`src/rtl/systolic_feed_controller.sv`:
```
// Feeds a chain of weight_comp_cell instances one vector at a time and collects
// the flagged results leaving the last cell into a credit-protected result FIFO.
module systolic_feed_controller #(
  parameter int DATA_WIDTH    = 8,
  parameter int RESULT_WIDTH  = 16,
  parameter int INDEX_WIDTH   = 10,
  parameter int WEIGHT_AMOUNT = 4,
  parameter int CELL_COUNT    = 4,
  parameter int RESULT_DEPTH  = 8
) (
  input  logic                    clk,
  input  logic                    rst,
  input  logic [DATA_WIDTH-1:0]   in_data,
  input  logic                    in_valid,
  output logic                    in_ready,
  output logic [DATA_WIDTH-1:0]   array_value,
  output logic [INDEX_WIDTH-1:0]  array_index,
  output logic                    array_enable,
  input  logic [RESULT_WIDTH:0]   array_result,
  output logic [RESULT_WIDTH-1:0] out_result,
  output logic                    out_valid,
  input  logic                    out_ready,
  output logic                    busy,
  output logic                    error
);

  localparam int IDX_W = (WEIGHT_AMOUNT > 1) ? $clog2(WEIGHT_AMOUNT) : 1;
  localparam int CNT_W = $clog2(RESULT_DEPTH + 1);
  localparam int SPC_W = (CELL_COUNT > 1) ? $clog2(CELL_COUNT) : 1;
  localparam int PTR_W = (RESULT_DEPTH > 1) ? $clog2(RESULT_DEPTH) : 1;
  localparam int SUM_W = CNT_W + 2;

  localparam logic [IDX_W-1:0] IDX_LAST  = IDX_W'(WEIGHT_AMOUNT - 1);
  localparam logic [CNT_W-1:0] CNT_CELLS = CNT_W'(CELL_COUNT);
  localparam logic [CNT_W-1:0] CNT_DEPTH = CNT_W'(RESULT_DEPTH);
  localparam logic [SPC_W-1:0] SPC_LOAD  = SPC_W'(CELL_COUNT - 1);
  localparam logic [SUM_W-1:0] SUM_DEPTH = SUM_W'(RESULT_DEPTH);

  typedef enum logic [0:0] {
    IDLE = 1'b0,
    FEED = 1'b1
  } state_t;

  state_t                  state;
  state_t                  state_nxt;
  logic [IDX_W-1:0]        idx;
  logic [IDX_W-1:0]        idx_nxt;
  logic [CNT_W-1:0]        pending;
  logic [CNT_W-1:0]        pending_nxt;
  logic [CNT_W-1:0]        fifo_count;
  logic [CNT_W-1:0]        fifo_count_nxt;
  logic [SPC_W-1:0]        spacing;
  logic [SPC_W-1:0]        spacing_nxt;
  logic [PTR_W-1:0]        wr_ptr;
  logic [PTR_W-1:0]        rd_ptr;
  logic [RESULT_WIDTH-1:0] mem [RESULT_DEPTH];
  logic [SUM_W-1:0]        credit_sum;
  logic                    start_ok;
  logic                    accept;
  logic                    first_accept;
  logic                    last_accept;
  logic                    result_flag;
  logic                    fifo_full;
  logic                    push;
  logic                    pop;
  logic                    drop;

  // Credit check: every result the chain may still produce must fit in the FIFO.
  assign credit_sum   = SUM_W'(fifo_count) + SUM_W'(pending) + SUM_W'(CNT_CELLS);
  assign start_ok     = (spacing == '0) && (credit_sum <= SUM_DEPTH);
  assign in_ready     = !rst && ((state == FEED) || ((state == IDLE) && start_ok));
  assign accept       = in_valid && in_ready;
  assign first_accept = accept && (state == IDLE);
  assign last_accept  = accept && (idx == IDX_LAST);

  assign result_flag  = array_result[RESULT_WIDTH];
  assign fifo_full    = (fifo_count == CNT_DEPTH);
  assign out_valid    = (fifo_count != '0);
  assign pop          = out_valid && out_ready;
  assign push         = result_flag && (pending != '0) && (!fifo_full || pop);
  assign drop         = result_flag && !push;

  assign out_result   = out_valid ? mem[rd_ptr] : '0;
  assign busy         = (state == FEED) || (pending != '0) || (fifo_count != '0);

  // Next-state logic; a single-element vector never leaves IDLE.
  always_comb begin
    state_nxt = state;
    case (state)
      IDLE: begin
        if (first_accept && !last_accept) begin
          state_nxt = FEED;
        end else begin
          state_nxt = IDLE;
        end
      end
      FEED: begin
        if (last_accept) begin
          state_nxt = IDLE;
        end else begin
          state_nxt = FEED;
        end
      end
      default: state_nxt = IDLE;
    endcase
  end

  // Element index and start spacing counters.
  always_comb begin
    idx_nxt     = idx;
    spacing_nxt = spacing;
    if (accept) begin
      idx_nxt = last_accept ? '0 : (idx + IDX_W'(1));
    end else begin
      idx_nxt = idx;
    end
    if (first_accept) begin
      spacing_nxt = SPC_LOAD;
    end else if (spacing != '0) begin
      spacing_nxt = spacing - SPC_W'(1);
    end else begin
      spacing_nxt = spacing;
    end
  end

  // Outstanding-result credit and FIFO occupancy bookkeeping.
  always_comb begin
    pending_nxt    = pending;
    fifo_count_nxt = fifo_count;
    if (first_accept) begin
      pending_nxt = pending_nxt + CNT_CELLS;
    end else begin
      pending_nxt = pending_nxt;
    end
    if (result_flag && (pending != '0)) begin
      pending_nxt = pending_nxt - CNT_W'(1);
    end else begin
      pending_nxt = pending_nxt;
    end
    case ({push, pop})
      2'b10:   fifo_count_nxt = fifo_count + CNT_W'(1);
      2'b01:   fifo_count_nxt = fifo_count - CNT_W'(1);
      default: fifo_count_nxt = fifo_count;
    endcase
  end

  // Control state, counters and the registered array drive.
  always_ff @(posedge clk) begin
    if (rst) begin
      state        <= IDLE;
      idx          <= '0;
      pending      <= '0;
      spacing      <= '0;
      fifo_count   <= '0;
      wr_ptr       <= '0;
      rd_ptr       <= '0;
      error        <= 1'b0;
      array_value  <= '0;
      array_index  <= '0;
      array_enable <= 1'b0;
    end else begin
      state      <= state_nxt;
      idx        <= idx_nxt;
      pending    <= pending_nxt;
      spacing    <= spacing_nxt;
      fifo_count <= fifo_count_nxt;
      if (push) begin
        wr_ptr <= wr_ptr + PTR_W'(1);
      end
      if (pop) begin
        rd_ptr <= rd_ptr + PTR_W'(1);
      end
      if (drop) begin
        error <= 1'b1;
      end
      if (accept) begin
        array_value  <= in_data;
        array_index  <= INDEX_WIDTH'(idx);
        array_enable <= 1'b1;
      end else begin
        array_value  <= '0;
        array_index  <= '0;
        array_enable <= 1'b0;
      end
    end
  end

  // Result storage; contents need no reset because out_result is gated by out_valid.
  always_ff @(posedge clk) begin
    if (push) begin
      mem[wr_ptr] <= array_result[RESULT_WIDTH-1:0];
    end
  end

endmodule

```
`config.mk`:
```
export PLATFORM = asap7
export DESIGN_NAME = systolic_feed_controller
export DESIGN_NICKNAME = d
export VERILOG_FILES = /design/src/rtl/systolic_feed_controller.sv
export SDC_FILE = /design/constraint.sdc
export NUM_CORES = 1
export LEC_CHECK = 0
export BUFFER_PORTS_ARGS = -buffer_cell BUFx2_ASAP7_75t_R
export CAP_MARGIN = 25
export CORE_ASPECT_RATIO = 0.9
export CORE_MARGIN = 1.5
export CORE_UTILIZATION = 50
export CORNER = BC
export DETAILED_ROUTE_END_ITERATION = 8
export PLACE_DENSITY = 0.7
export SETUP_SLACK_MARGIN = 5.0
export SYNTH_ARGS = -nofsm -noshare
export SYNTH_HDL_FRONTEND = slang
export SYNTH_SLANG_ARGS = --single-unit
```
`constraint.sdc`:
```
# times in ps, capacitances in fF
create_clock -name clk -period 240 [get_ports clk]
set_input_delay 24 -clock clk [delete_from_list [all_inputs] [get_ports clk]]
set_output_delay 24 -clock clk [all_outputs]
set_load 0.5 [all_outputs]
```
==> flow_metrics.py, run 1 <==
metrics = {
    "outcome": {
        "status": "complete, but fails checks",
        "violations": "setup timing",
    },
    "synthesis": {
        "synth.top_cell.area_share": 0.398,
        "netlist_instances": 977,
        "ys_ff_latch": 162,
        "ys_warn_count": 1,
        "yosys-top-cells-area": "DFFHQNx1 40%, OA211x2 7.0%, INVx1 6.0%",
        "synth_seq_area_share": 0.398,
        "syn_area_per_cell_sq_um": 0.121,
        "ys_types": 36,
        "synth_area_sq_um": 119,
        "yosysTopAreaCell": "DFFHQNx1",
    },
    "setup_path": {
        "crit_path_start_kind": "flip-flop",
        "cp_data_arrival_time_ps": 242,
        "worstSetupPathType": "flip-flop to primary output",
        "path_max_fanout": 18,
        "cp.required_ps": 216,
        "reg2reg_depth": 5,
        "end_kind": "primary output",
    },
    "timing": {
        "slew_viol_final": 0,
        "worst_slack_ps": -25.6,
        "tightest_slew_ps": 189,
        "timing.hold.ws_ps": 5.42,
        "finalCriticalPeriod_ps": 266,
        "fin_crit_sh": 1.11,
        "setup_viol": 16,
        "fin_skew_ps": 5.08,
        "rsz0062_at_grt": "yes",
        "timing.fmax_mhz": 3760,
        "maxSlewHeadroom": 0.410,
        "hold_viol": 0,
    },
    "detailed_routing": {
        "drc": 0,
        "wirelength_mm": 2.89,
        "vias_per_cell": 7.84,
        "first_pass_iters": 4,
        "drt_iter0_drc": 324,
        "ant_nets": 0,
        "num_vias": 9469,
        "wl_per_cell_um": 2.39,
    },
    "floorplanning": {
        "rows": 53,
        "fp.coreArea_sq_um": 232,
        "fp.dieArea_sq_um": 339,
        "die_w_um": 19.2,
        "start_util": 0.512,
        "die_h_um": 17.6,
        "io_pins": 68,
    },
    "cells_and_area": {
        "syn_to_final_growth_pct": 16.7,
        "nFillCells": 1176,
        "multi_input_area_sq_um": 56.9,
        "finalNetCount": 1119,
        "drive_above_1_share": 0.407,
        "seqCellArea_sq_um": 47.3,
        "n_antenna_cell": 0,
    },
    "placed_design": {
        "hpwl_mm": 1.69,
        "globalplace.congestion": 0.548,
        "io_buffers": 59,
        "post-place-ws_ps": 28.2,
    },
    "power_and_ir_drop": {
        "leakage_uw": 0.0987,
        "ir_drop_mv": 14.4,
        "power_density_mw_per_mm2": 33300,
    },
    "hold_path": {
        "min_path_cells": 4,
        "hp-class": "primary input to flip-flop",
    },
    "clock_tree": {
        "clock-root-buffer": "BUFx4",
        "clock_latency_ps": 64,
        "cts_max_level": 4,
        "numCtsBuffers": 17,
        "clock_sinks": 162,
        "clk_pin_slew_ps": 14,
        "cts_tree": "built",
        "clockBufferDepth": 2,
    },
    "global_routing": {
        "grt_usage": 0.101,
        "grt_pass1_wl_mm": 4.36,
        "grt_start_max_net_pins": 130,
        "grt_overflow": 0,
        "grt_pass1_vias": 8260,
    },
    "run": {
        "max-cap-violations": 0,
    },
}
-- registers in the layout, summed over array words and instances (netlist names), named ones only --
| register | count |
|---|---|
| mem | 128 |
| array_value | 8 |
| fifo_count | 4 |
| pending | 4 |
| rd_ptr | 3 |
| wr_ptr | 3 |
| array_index | 2 |
| idx | 2 |
| spacing | 2 |
| array_enable | 1 |
| error | 1 |
| state | 1 |
-- critical path, cell delays in order, from the launching register on --
cell	delay, ps
DFFHQNx3	52
BUFx6f	21
BUFx6f	21
OA211x2	25
OR3x1	24
AND3x1	17
BUFx3	13
-- metal layers --
layer	track usage	wire length, um	vias up
M1	-	-	3589
M2	0.247	1100	5109
M3	0.198	1380	695
M4	0.0255	333	76
M5	0.0196	74	0
M6	0	0	0
M7	0	0	-
-- path summary, 6_finish.rpt --
| kind | startpoint | to | slack [ps] |
|---|---|---|---|
| min | out_ready | fifo_count[0] | 5 |
| min reg2reg | mem[3][1] | mem[3][1] | 46 |
| max | flip-flop | out_result[14] | -26 |
| max reg2reg | pending[1] | mem[1][5] | 22 |
-- repair_timing --
action / 4_1_cts / 5_1_grt
resized for setup: 28 / 10
setup endpoints to repair: 19 / 19
pin swaps: 26 / 5
hold endpoints to repair: 80 / 0
hold buffers: 47 / 0
cloned: 8 / 2
setup buffers: 14 / 6
-- through the flow --
| step | power (uW) | setup TNS (ps) | instance area, sq um | utilization | cells |
|---|---|---|---|---|---|
| after floorplan | 2970 | 0 | 119 | - | 984 |
| after global placement | 3270 | 0 | 124 | 0.533 | 1099 |
| after detailed placement | 3270 | 0 | 124 | 0.533 | 1099 |
| after CTS | 4520 | -344 | 137 | 0.592 | 1200 |
| after global routing | 4730 | -507 | 139 | 0.598 | 1208 |
| final | 4610 | -379 | 139 | 0.598 | 1208 |
-- cells in the mapped netlist --
library cell,n
AOI22x1,1
NAND2x1,73
AO221x2,1
OR5x1,1
XNOR2x2,1
AO32x1,1
OAI21x1,1
OR2x2,7
DFFHQNx1,162
AND4x1,70
AOI21x1,2
FAx1,1
AND3x2,1
INVx1,164
AO31x2,1
AOI211x1,5
NOR2x1,7
AOI221x1,2
OA21x2,68
AND3x1,28
AND2x2,24
OR4x1,67
AO21x1,15
BUFx4f,2
AO22x1,3
BUFx2,64
AO221x1,1
AND5x1,5
BUFx6f,8
XOR2x2,1
OR3x1,41
BUFx3,16
OA211x2,71
AO21x2,60
OA221x2,1
TIELOx1,1
-- cells by family after synthesis --
logic type	after synthesis	synth area share
buffers and inverters	254	0.123
xor gates and xnor gates	2	0.00270
other	1	0.000369
adders and majority gates	1	0.00172
and+or+nand+nor	324	0.257
DFF	162	0.398
AOI/OAI and AO/OA	233	0.217
-- power breakdown --
part / switching [uW] / internal, uW / leakage [uW] / total (uW)
clock network: 466 / 554 / 0.00522 / 1020
logic: 1010 / 1130 / 0.0669 / 2130
registers: 117 / 1340 / 0.0266 / 1460
total: 1590 / 3020 / 0.0987 / 4610
-- layout by cell type, fill, tap and decap left out, types with 3 or more instances in the layout --
cell type	instances
BUFx10	18
NAND2x1	73
OA211x2	71
BUFx3	49
BUFx16f	3
AND5x1	5
INVx1	164
AND4x1	69
NOR2x1	7
OR2x2	7
AO21x1	15
OA21x2	68
BUFx12f	3
BUFx24	3
AND3x1	27
OR4x1	67
TIELOx1	8
BUFx6f	15
OR3x1	41
CKINVDCx5p33	5
AOI211x1	5
BUFx4f	4
DFFHQNx1	160
AO21x2	60
BUFx2	99
AND2x2	24
-- layout make-up --
class | count | share of cell area
well taps | 106 | 0.0223
tie cells | 8 | 0.00253
clock buffers | 21 | 0.0317
inverters | 164 | 0.0518
repair buffers | 176 | 0.123
flip-flops and latches | 162 | 0.341
clock inverters | 11 | 0.0163
multi-input cells | 560 | 0.411
(Power assumes the default switching activity.)
==> run 2, diff against run 1 <==
--- a/config.mk
+++ b/config.mk
@@ -12,6 +12,7 @@
 export CORE_UTILIZATION = 50
 export CORNER = BC
 export DETAILED_ROUTE_END_ITERATION = 8
+export GPL_TIMING_DRIVEN = 0
 export PLACE_DENSITY = 0.7
 export SETUP_SLACK_MARGIN = 5.0
 export SYNTH_ARGS = -nofsm -noshare
==> run 2 against run 1 <==
- the run still ends with setup timing unresolved
- clock power barely moved
- routed wire length rose by 2.1%
- first-iteration DRC count fell by 38%
- highest routed layer unchanged
- die area did not move
==> flow_metrics.py, run 2 (synthesized netlist as in run 1, its figures left out) <==
metrics = {
    "detailed_routing": {
        "vias_per_cell": 7.53,
        "drc": 0,
        "ant_nets": 0,
        "wl_per_cell_um": 2.38,
        "drt_iter0_drc": 202,
        "wirelength_mm": 2.95,
        "num_vias": 9346,
        "first_pass_iters": 4,
    },
    "placed_design": {
        "globalplace.congestion": 0.588,
        "hpwl_mm": 2.08,
        "io_buffers": 58,
        "post_dp_cell_area_sq_um": 126,
    },
    "setup_path": {
        "end_kind": "primary output",
        "reg2reg_depth": 7,
        "crit_buf_inv": 3,
        "cpPeakStageDelay_ps": 42,
        "rrSetupSlack_ps": 11,
        "cp_common_cell": "BUFx6f",
        "crit_family": "buffers and inverters",
        "cp_data_arrival_time_ps": 239,
        "worstSetupPathType": "flip-flop to primary output",
        "path_max_fanout": 10,
        "cp_slowest_cell": "DFFHQNx1",
        "crit_path_start_kind": "flip-flop",
        "crit_chain": "BUFx6f -> BUFx6f -> NAND2x1 -> OA211x2 -> OR3x1 -> AND3x1 -> BUFx2",
        "cp.required_ps": 216,
        "r2r_end": "mem[2][12]",
        "reg2reg_from": "fifo_count[1]",
    },
    "floorplanning": {
        "start_util": 0.512,
        "fp.coreArea_sq_um": 232,
        "io_pins": 68,
        "die_h_um": 17.6,
        "fp.dieArea_sq_um": 339,
        "die_w_um": 19.2,
        "rows": 53,
    },
    "cells_and_area": {
        "reg_top3": "mem: 128 flops, array_value: 8 flops",
        "n_antenna_cell": 0,
        "final_area_sq_um": 138,
        "largest_reg_flops": 128,
        "drive_above_1_share": 0.428,
        "layout_common_cells": "161 x INVx1, 160 x DFFHQNx1, 157 x BUFx2, 73 x NAND2x1, 71 x OA211x2",
        "post-route-util": 0.597,
        "final_common_cell": "INVx1",
        "finalNetCount": 1152,
        "regMostFlops": "mem",
        "syn_to_final_growth_pct": 16.6,
    },
    "clock_tree": {
        "clock-root-buffer": "BUFx4",
        "clockBufferDepth": 2,
        "clock_latency_ps": 64,
        "cts_tree": "built",
        "cts_max_level": 4,
        "clock_sinks": 162,
        "clk_pin_slew_ps": 14,
        "numCtsBuffers": 17,
    },
    "timing": {
        "hold_viol": 0,
        "fin_crit_sh": 1.10,
        "rsz0062_at_grt": "yes",
        "slew_viol_final": 0,
        "timing.fmax_mhz": 3800,
        "finalCriticalPeriod_ps": 263,
        "tightest_slew_ps": 51.6,
        "fin_skew_ps": 4.01,
        "fin_tns_setup_ps": -322,
        "setup_viol": 16,
        "worst_slack_ps": -22.8,
        "maxSlewHeadroom": 0.839,
    },
    "global_routing": {
        "grt_usage": 0.104,
        "grt_pass1_vias": 8263,
        "grt_start_max_net_pins": 17,
        "grt_pass1_wl_mm": 4.38,
        "grt_overflow": 0,
    },
    "hold_path": {
        "hp-class": "primary input to flip-flop",
        "min_from": "out_ready",
        "min_path_cells": 4,
        "hold_end": "fifo_count[0]",
    },
    "power_and_ir_drop": {
        "leakage_uw": 0.0968,
        "ir_drop_mv": 13.5,
        "p_total_uw": 4530,
        "power_density_mw_per_mm2": 32700,
    },
    "outcome": {
        "violations": "setup timing",
        "status": "complete, but fails checks",
    },
    "run": {
        "max-cap-violations": 0,
    },
}
-- run 2: cell count changes in the layout (fill, tap and decap cells not counted), sizes merged --
cell	delta
INV	+1
BUF	+34
CKINVDC	-2
-- run 2: worst max path at each step --
stage | start | end | slack, ps | cells after the start
after global placement | fifo_count[0] | mem[3][13] | 19 | 5
after global routing | flip-flop | out_result[14] | -29 | 7
after detailed placement | fifo_count[0] | mem[3][14] | 17 | 5
after floorplan | pending[2] | fifo_count[2] | 36 | 8
final | flip-flop | out_result[15] | -23 | 7
after CTS | flip-flop | out_result[6] | -22 | 7
-- run 2: per-stage QoR --
stage               hold WS (ps)  cells  setup WS, ps
finish                      4.21   1241         -22.8
global route                2.27   1241         -29.1
CTS                         2.94   1235         -21.6
detailed placement          39.0   1148          17.1
global placement            38.8   1148          18.7
floorplan                   26.9    984          36.2
-- run 2: cell type report --
class	instances	area [sq um]
plain buffers	88	8.09
clock buffers	22	4.71
clock inverters	10	1.60
fillers	1286	93.4
inverters	164	7.22
multi-input cells	560	56.8
flip-flops and latches	162	47.3
well taps	106	3.09
tie cells	8	0.350
repair buffers	121	9.21
-- run 2: per-layer routing --
metal | vias to the layer above | global-route usage | routed length (um)
M1 | 3655 | - | -
M2 | 5019 | 0.251 | 1150
M3 | 588 | 0.207 | 1400
M4 | 84 | 0.0271 | 319
M5 | 0 | 0.0222 | 76
M6 | 0 | 0 | 0
M7 | - | 0 | 0
-- run 2: timing repair --
item | 4_1_cts | 5_1_grt
setup buffers | 9 | 6
hold buffers | 47 | 0
endpoints found under the setup margin | 19 | 70
gates cloned | 0 | 1
pin swaps | 2 | 2
gates resized for setup | 35 | 5
endpoints found under the hold margin | 80 | 0
-- run 2: worst min-delay path: stages --
cell	delay [ps]
BUFx2	12
OA221x2	19
AOI211x1	9
AO21x1	13
-- run 2: power by group --
part | leakage, uW | switching [uW] | internal [uW]
registers | 0.0265 | 107 | 1340
clock network | 0.00529 | 446 | 583
logic | 0.0650 | 1000 | 1040
total | 0.0968 | 1560 | 2970
